==> src/rtl/combo_code_sender.sv <==
// Initiator side of the combination-lock interface: pulses the lock's reset,
// plays a latched digit sequence onto code, then waits a bounded time for the unlock flag.
module combo_code_sender #(
  parameter int DIGITS       = 4,
  parameter int RST_CYCLES   = 2,
  parameter int HOLD_CYCLES  = 2,
  parameter int GAP_CYCLES   = 1,
  parameter int CHECK_CYCLES = 4,
  parameter int UNLOCK_BIT   = 4
) (
  input  logic                  CLK,
  input  logic                  masterRST,
  input  logic                  start,
  input  logic                  abort,
  input  logic [4*DIGITS-1:0]   seq_in,
  input  logic [4:0]            lock_out,
  output logic [3:0]            code,
  output logic                  lock_rst,
  output logic                  busy,
  output logic                  done,
  output logic                  unlocked
);

  localparam int IDX_W  = (DIGITS > 1) ? $clog2(DIGITS) : 1;
  localparam int T_A    = (RST_CYCLES > HOLD_CYCLES) ? RST_CYCLES : HOLD_CYCLES;
  localparam int T_B    = (GAP_CYCLES > CHECK_CYCLES) ? GAP_CYCLES : CHECK_CYCLES;
  localparam int T_MAX  = (T_A > T_B) ? T_A : T_B;
  localparam int CNT_W  = ($clog2(T_MAX) > 0) ? $clog2(T_MAX) : 1;

  localparam logic [CNT_W-1:0] RST_LAST   = CNT_W'(RST_CYCLES - 1);
  localparam logic [CNT_W-1:0] HOLD_LAST  = CNT_W'(HOLD_CYCLES - 1);
  localparam logic [CNT_W-1:0] GAP_LAST   = CNT_W'((GAP_CYCLES > 0) ? GAP_CYCLES - 1 : 0);
  localparam logic [CNT_W-1:0] CHECK_LAST = CNT_W'(CHECK_CYCLES - 1);
  localparam logic [IDX_W-1:0] IDX_LAST   = IDX_W'(DIGITS - 1);

  typedef enum logic [2:0] {IDLE, LAUNCH, RESET, DRIVE, GAP, CHECK, DONE} state_t;

  state_t                   state_reg;
  logic [CNT_W-1:0]         cnt_reg;
  logic [IDX_W-1:0]         idx_reg;
  logic [DIGITS-1:0][3:0]   seq_reg;

  logic [IDX_W-1:0]         next_idx;
  logic                     last_digit;
  logic                     unused_lock_bits;

  assign next_idx         = idx_reg + 1'b1;
  assign last_digit       = (idx_reg == IDX_LAST);
  assign unused_lock_bits = ^lock_out;

  // Every state change also sets the outputs for the cycle it opens, so the
  // state register always names the phase currently visible on the pins.
  always_ff @(posedge CLK) begin
    if (masterRST) begin
      state_reg <= IDLE;
      cnt_reg   <= '0;
      idx_reg   <= '0;
      seq_reg   <= '0;
      code      <= 4'h0;
      lock_rst  <= 1'b0;
      busy      <= 1'b0;
      done      <= 1'b0;
      unlocked  <= 1'b0;
    end else if (abort && state_reg != IDLE) begin
      state_reg <= IDLE;
      cnt_reg   <= '0;
      idx_reg   <= '0;
      code      <= 4'h0;
      lock_rst  <= 1'b0;
      busy      <= 1'b0;
      done      <= 1'b0;
      unlocked  <= 1'b0;
    end else begin
      case (state_reg)
        IDLE: begin
          if (start && !abort) begin
            seq_reg   <= seq_in;
            unlocked  <= 1'b0;
            busy      <= 1'b1;
            cnt_reg   <= '0;
            idx_reg   <= '0;
            state_reg <= LAUNCH;
          end
        end
        LAUNCH: begin
          lock_rst  <= 1'b1;
          state_reg <= RESET;
        end
        RESET: begin
          if (cnt_reg == RST_LAST) begin
            cnt_reg   <= '0;
            idx_reg   <= '0;
            lock_rst  <= 1'b0;
            code      <= seq_reg[0];
            state_reg <= DRIVE;
          end else begin
            cnt_reg <= cnt_reg + 1'b1;
          end
        end
        DRIVE: begin
          if (cnt_reg == HOLD_LAST) begin
            cnt_reg <= '0;
            if (GAP_CYCLES > 0) begin
              code      <= 4'h0;
              state_reg <= GAP;
            end else if (last_digit) begin
              code      <= 4'h0;
              state_reg <= CHECK;
            end else begin
              idx_reg   <= next_idx;
              code      <= seq_reg[next_idx];
              state_reg <= DRIVE;
            end
          end else begin
            cnt_reg <= cnt_reg + 1'b1;
          end
        end
        GAP: begin
          if (cnt_reg == GAP_LAST) begin
            cnt_reg <= '0;
            if (last_digit) begin
              state_reg <= CHECK;
            end else begin
              idx_reg   <= next_idx;
              code      <= seq_reg[next_idx];
              state_reg <= DRIVE;
            end
          end else begin
            cnt_reg <= cnt_reg + 1'b1;
          end
        end
        CHECK: begin
          // Each edge here samples the flag as it stood during a CHECK cycle.
          if (lock_out[UNLOCK_BIT]) begin
            unlocked  <= 1'b1;
            done      <= 1'b1;
            state_reg <= DONE;
          end else if (cnt_reg == CHECK_LAST) begin
            done      <= 1'b1;
            state_reg <= DONE;
          end else begin
            cnt_reg <= cnt_reg + 1'b1;
          end
        end
        DONE: begin
          done      <= 1'b0;
          busy      <= 1'b0;
          cnt_reg   <= '0;
          state_reg <= IDLE;
        end
        default: state_reg <= IDLE;
      endcase
    end
  end

endmodule

==> config.mk <==
export PLATFORM = asap7
export DESIGN_NAME = combo_code_sender
export DESIGN_NICKNAME = d
export VERILOG_FILES = /design/src/rtl/combo_code_sender.sv
export SDC_FILE = /design/constraint.sdc
export NUM_CORES = 1
export LEC_CHECK = 0
export BUFFER_PORTS_ARGS = -buffer_cell BUFx4_ASAP7_75t_R
export CORE_ASPECT_RATIO = 1.5
export CORE_UTILIZATION = 58
export CORNER = TC
export CTS_BUF_LIST = BUFx8_ASAP7_75t_R
export DETAILED_ROUTE_END_ITERATION = 16
export GPL_TIMING_DRIVEN = 0
export PLACE_DENSITY = 0.83
export RECOVER_POWER = 100
export SLEW_MARGIN = 10
export SYNTH_ARGS = -nofsm -noshare
export SYNTH_HDL_FRONTEND = slang
export SYNTH_SLANG_ARGS = --single-unit
==> constraint.sdc <==
# times in ps, capacitances in fF
create_clock -name CLK -period 300 [get_ports CLK]
set_input_delay 15 -clock CLK [delete_from_list [all_inputs] [get_ports CLK]]
set_output_delay 15 -clock CLK [all_outputs]
set_load 10 [all_outputs]
==> metrics.md, run 1 <==
| Metric | Value |
|---|---|
| VDD IR-drop max | 0.00587 V |
| Crit Path Category | reg2reg |
| Placed cell count | 287 |
| First-pass GRT wire length | between 800 and 900 um |
| Netlist Area Pre-Place | 25.4 um2 |
| Power per cell area | around 16000 mW/mm2 |
| # diodes | 0 |
| HPWL after DPL | 397 um |
| Placed Instance Area | 30.0 um2 |
| Total GRT Usage | 9.04% |
| Worst-path fanout max | 10 |
| Via count of the first global-routing pass | 1939 |
| Die height | 10.1 um |
| Starting Density | between 60% and 70% |
| CTS buffer count | 5 |
| Yosys cell types | 33 |
| Largest net degree at the start of global routing | 11 |
| Core area | 41.9 um2 |
| Total clock sinks | 31 |
| Crit. End Element | flip-flop |
| Logic pwr share | 39.6% |
| Share of the synthesized area in the top cell type | 35.6% |
| Clk network pwr share | approximately 24% |
| Final min period | ~280 ps |
| Final Skew | approximately 2 ps |
| Post-synth ARST share | 0% |
| Die Area | 74.8 um2 |
| Fin. Hold Viols | 0 |
| Hold crit path type | in2reg |
| Max_cap viols | 0 |
| CTS tree | done |
| Post-Synthesis Cells | 201 |
| Least-Margin Pin Slew | 67.9 ps |
| DRC | 0 |
| Endpoints failing setup | 0 |
| RSZ-0062 raised after global routing | false |
| Sequential area share after synthesis | 35.6% |
| Post-Route WL | slightly above 500 um |
| Filler Cells Inserted | 240 |
| Max Root-Sink Buffers | 2 |
| Status | finished, final reports clean |
| Int Pwr | 0.311 mW |
| Clk root buf | BUFx8 |
| Synth Warn # | 1 |
| Post-synth top area cell | DFFHQNx1 |
| H-Tree Level Count | 2 |
| CP Launch Type | flip-flop |
| Syn_nets | 226 |
| Share of layout cells above drive strength 1 | 43.9% |
| GPL Wtd Cong | 0.490 |
| Setup TNS | 0 ps |
| P_leak | 29.4 nW |
| Design Area, Final | between 30 and 40 um2 |
| Max reg flops | 16 |
| Die width | 7.40 um |
| WP data required | 342 ps |
| PortBufs | 28 |
| # hold bufs at CTS | 0 |
| Synth top area cells | DFFHQNx1, OA211x2, NAND2x1, OA21x2, AND2x2 |
| Finished Layout Cells | between 200 and 300 |
| Switching share of total power | 34.8% |
| Via count | 1936 |
| FF-to-FF setup slack | 25 ps |
| Post-Syn Area per Cell | 0.126 um2 |
| Overall power | roughly 0.48 mW |
| Flop pwr share | between 30% and 40% |
| Final Slew Violations | 0 |
| FF+latch count, synth | 31 |
| Iter 0 DRT Violations | 51 |
| Clock transition at path regs | between 10 and 15 ps |
| Switching power | roughly 0.17 mW |
| Detailed-route vias per instance | 6.56 |
| Post_cts resized | 0 |
| Latest clock arrival within the worst-skew pair | ~47 ps |
| Syn-to-layout area delta | 21.2% |
| Post-layout net count | 261 |
| Fin crit share | 91.8% |
| Ports | 33 |
| Most used DFF post-synth | DFFHQNx1 |
| Antenna viol nets, final | 0 |
| Row count | 29 |
| Routed wire per std cell | about 1.7 um |
| FMAX | about 3600 MHz |
| Worst EP arrival | 317 ps |
| Global route overflow | 0 |
| Pre-Repair DR Iteration Count | 3 |
| Setup bufs post-CTS | 0 |
| Max_slew headroom | 78.8% |
==> worst paths after layout <==
path	startpoint	end	cells after the start
min	seq_in[0]	seq_reg[0]	2
max	state_reg[2]	code[1]	6
min reg2reg	lock_rst	lock_rst	1
max reg2reg	state_reg[2]	code[1]	6
==> Yosys cell counts, types with 2 or more instances <==
| library cell | number |
|---|---|
| AND2x2 | 11 |
| AND3x1 | 2 |
| AND4x1 | 2 |
| AO21x1 | 11 |
| AO221x2 | 2 |
| AO32x1 | 4 |
| AOI21x1 | 6 |
| BUFx2 | 6 |
| BUFx3 | 4 |
| BUFx6f | 2 |
| DFFHQNx1 | 31 |
| INVx1 | 21 |
| NAND2x1 | 27 |
| NOR2x1 | 7 |
| OA211x2 | 23 |
| OA21x2 | 12 |
| OAI21x1 | 5 |
| OR3x1 | 9 |
| OR4x1 | 2 |
==> metal layers <==
layer	up-vias	global-route usage (%)	wire, um	part of all wire [%]
M1	775	-	-	-
M2	1047	15.4	169	33
M3	91	21.2	293	57
M4	23	3.10	30	5.8
M5	0	3.37	21	4.1
M6	0	0	0	0
M7	-	0	0	0
==> placed cells by master (no fill, tap or decap), drive strengths merged, types with 7 or more instances in the layout <==
master	n
AND2	11
INV	25
OR3	9
OA211	23
BUF	48
NOR2	7
OA21	12
AO21	11
NAND2	27
DFFHQN	31
==> power groups by stage <==
stage                     Clock [mW]  Sequential [mW]  Combinational, mW
after floorplan                    0            0.174              0.160
after global placement             0            0.176              0.189
after detailed placement           0            0.176              0.192
after CTS                      0.116            0.172              0.193
after global routing           0.121            0.173              0.196
final                          0.117            0.172              0.189
==> cells by family after synthesis <==
group / synth area share, %
AO/OA/AOI/OAI: 30.9
XOR/XNOR: 0.631
buffers and inverters: 9.98
flip-flops: 35.6
AND/OR/NAND/NOR: 22.9
==> worst max-delay path, stage by stage, from the launching register on <==
cell and delay [ps]:
DFFHQNx1 50, BUFx2 32, BUFx2 42, NOR2x1 35
AO221x2 49, AO21x1 25, OA211x2 35
==> through the flow <==
stage	utilization (%)	hold WS, ps	setup slack [ps]
floorplan	-	34.4	53.2
global placement	71.6	58.2	42.6
detailed placement	71.6	58.4	40.0
CTS	74.4	7.40	35.3
global route	73.6	6.06	19.6
finish	73.6	7.02	24.7
==> layout make-up <==
class / count / area (um2) / share of cell area, %
inverters: 23 / 1.08 / 3.50
well taps: 58 / 1.69 / 5.49
plain buffers: 14 / 1.36 / 4.40
flip-flops and latches: 31 / 9.04 / 29.3
clock buffers: 6 / 1.05 / 3.41
repair buffers: 28 / 2.62 / 8.52
clock inverters: 2 / 0.131 / 0.426
multi-input cells: 133 / 13.8 / 44.9
Note: power is estimated with default switching activity, not from simulation.
==> inputs of run 2 (changes only) <==
--- a/config.mk
+++ b/config.mk
@@ -7,12 +7,12 @@
 export LEC_CHECK = 0
 export BUFFER_PORTS_ARGS = -buffer_cell BUFx4_ASAP7_75t_R
 export CORE_ASPECT_RATIO = 1.5
-export CORE_UTILIZATION = 58
+export CORE_UTILIZATION = 55
 export CORNER = TC
 export CTS_BUF_LIST = BUFx8_ASAP7_75t_R
 export DETAILED_ROUTE_END_ITERATION = 16
 export GPL_TIMING_DRIVEN = 0
-export PLACE_DENSITY = 0.83
+export PLACE_DENSITY = 0.79
 export RECOVER_POWER = 100
 export SLEW_MARGIN = 10
 export SYNTH_ARGS = -nofsm -noshare
==> run 2 against run 1 <==
  * First-iteration DRC count decreased by 25%
  * Maximum frequency decreased by 1.4%
  * Wire length decreased by 1.9%
  * Sequential power about the same
  * Cell count increased by 0.68%
  * Sequential share of layout area increased by 0.28 points
  * Critical endpoint unchanged
==> metrics.md, run 2 (synthesized netlist as in run 1, its figures left out) <==
| Metric | Value |
|---|---|
| Max Root-Sink Buffers | 2 |
| Latest clock arrival within the worst-skew pair | between 40 and 50 ps |
| Worst EP arrival | 320 ps |
| Max reg flops | 16 |
| Status | finished, final reports clean |
| # hold bufs at CTS | 0 |
| Total GRT Usage | 8.14% |
| Most frequent cells in the layout | DFFHQNx1, NAND2x1, INVx1, OA211x2 |
| Final Skew | 1.79 ps |
| Routed wire per std cell | 1.70 um |
| VDD IR-drop max | approximately 0.0060 V |
| Die width | 7.55 um |
| Ports | 33 |
| CTS tree | done |
| Core area | around 45 um2 |
| First-pass GRT wire length | 832 um |
| HPWL after DPL | 385 um |
| Via count of the first global-routing pass | 1947 |
| Power per cell area | 15000 mW/mm2 |
| Detailed-route vias per instance | between 6 and 7 |
| Placed Instance Area | 30.0 um2 |
| Iter 0 DRT Violations | 38 |
| Post-Route WL | 504 um |
| Worst-path fanout max | 10 |
| Largest net degree at the start of global routing | 11 |
| P_leak | roughly 29 nW |
| DRC | 0 |
| M2 WL | approximately 170 um |
| CTS buffer count | 5 |
| Post-layout net count | approximately 260 |
| Design Area, Final | a little over 30 um2 |
| FMAX | 3580 MHz |
| PortBufs | 28 |
| Antenna viol nets, final | 0 |
| Die height | 10.3 um |
| Endpoints failing setup | 0 |
| Total clock sinks | 31 |
| Crit. End Element | flip-flop |
| Syn-to-layout area delta | 20.1% |
| Setup bufs post-CTS | 0 |
| GPL Wtd Cong | 0.491 |
| # diodes | 0 |
| Fin. Hold Viols | 0 |
| Pre-Repair DR Iteration Count | 4 |
| Most common cell after layout, fill and taps aside | DFFHQNx1 |
| RSZ-0062 raised after global routing | false |
| WP data required | 341 ps |
| CP Launch Type | flip-flop |
| Global route overflow | 0 |
| Row count | 30 |
| Post_cts resized | 0 |
| Crit Path Category | reg2reg |
| Max_slew headroom | 79.0% |
| Setup TNS | 0 ps |
| Max_cap viols | 0 |
| Clk root buf | BUFx8 |
| Final Slew Violations | 0 |
| Hold crit path type | in2reg |
| Die Area | just under 80 um2 |
| Filler Cells Inserted | 260 |
| Share of layout cells above drive strength 1 | 43.0% |
| H-Tree Level Count | 2 |
| Wire length on M3 | 285 um |
| Least-Margin Pin Slew | 67.3 ps |
| Starting Density | 57.0% |
| Final min period | 279 ps |
| Fin crit share | between 90% and 100% |
| Via count | 1959 |
| Clock transition at path regs | 14 ps |
| DR WL M4 | 29 um |
[run 2: changes by cell type in the layout (fill, tap and decap cells not counted), sizes merged]
cell / previous run / this run
BUF: 48 / 47
INV: 25 / 26
[run 2: path summary, 6_finish.rpt]
check,startpoint,endpoint,slack (ps),cells past startpoint
max,state_reg[1],code[1],21,6
max reg2reg,state_reg[1],code[1],21,6
min,seq_in[15],seq_reg[15],8,2
min reg2reg,lock_rst,lock_rst,64,1
[run 2: final cells by class]
| cell class | count | area [um2] | share of cell area [%] |
|---|---|---|---|
| Clock buffer | 5 | 0.875 | 2.87 |
| Inverter | 23 | 1.08 | 3.54 |
| Clock inverter | 3 | 0.146 | 0.478 |
| Buffer | 14 | 1.17 | 3.82 |
| Sequential cell | 31 | 9.04 | 29.6 |
| Multi-Input combinational cell | 133 | 13.8 | 45.3 |
| Timing Repair Buffer | 28 | 2.62 | 8.60 |
| Tap cell | 60 | 1.75 | 5.73 |
[run 2: through the flow]
stage | hold slack, ps | utilization, % | power, mW | setup WS [ps] | cells
global route | 7.21 | 68.4 | 0.471 | 16.7 | 297
CTS | 7.82 | 69.6 | 0.468 | 39.7 | 297
detailed placement | 58.4 | 67.3 | 0.367 | 43.8 | 289
global placement | 58.2 | 67.3 | 0.365 | 43.2 | 289
floorplan | 34.4 | - | 0.334 | 53.2 | 201
finish | 7.83 | 68.4 | 0.459 | 20.8 | 297
[run 2: layer usage]
metal / vias to the layer above / share of wire [%] / global-route usage [%]
M3: 118 / 57 / 18.8
M5: 0 / 4.0 / 3.01
M7: - / 0 / 0
M4: 32 / 5.8 / 2.63
M6: 0 / 0 / 0
M1: 775 / - / -
M2: 1034 / 34 / 14.5
[run 2: where the power goes]
part,switching (mW),internal (mW)
Sequential,0.0142,0.158
Clock,0.0436,0.0586
Combinational,0.104,0.0811
Total,0.162,0.297
[run 2: worst max-delay path, cell delays in order, from the launching register on]
cell	delay [ps]
DFFHQNx1	64
BUFx2	48
INVx5	13
OA211x2	45
AO221x2	44
AO21x1	24
OA211x2	34
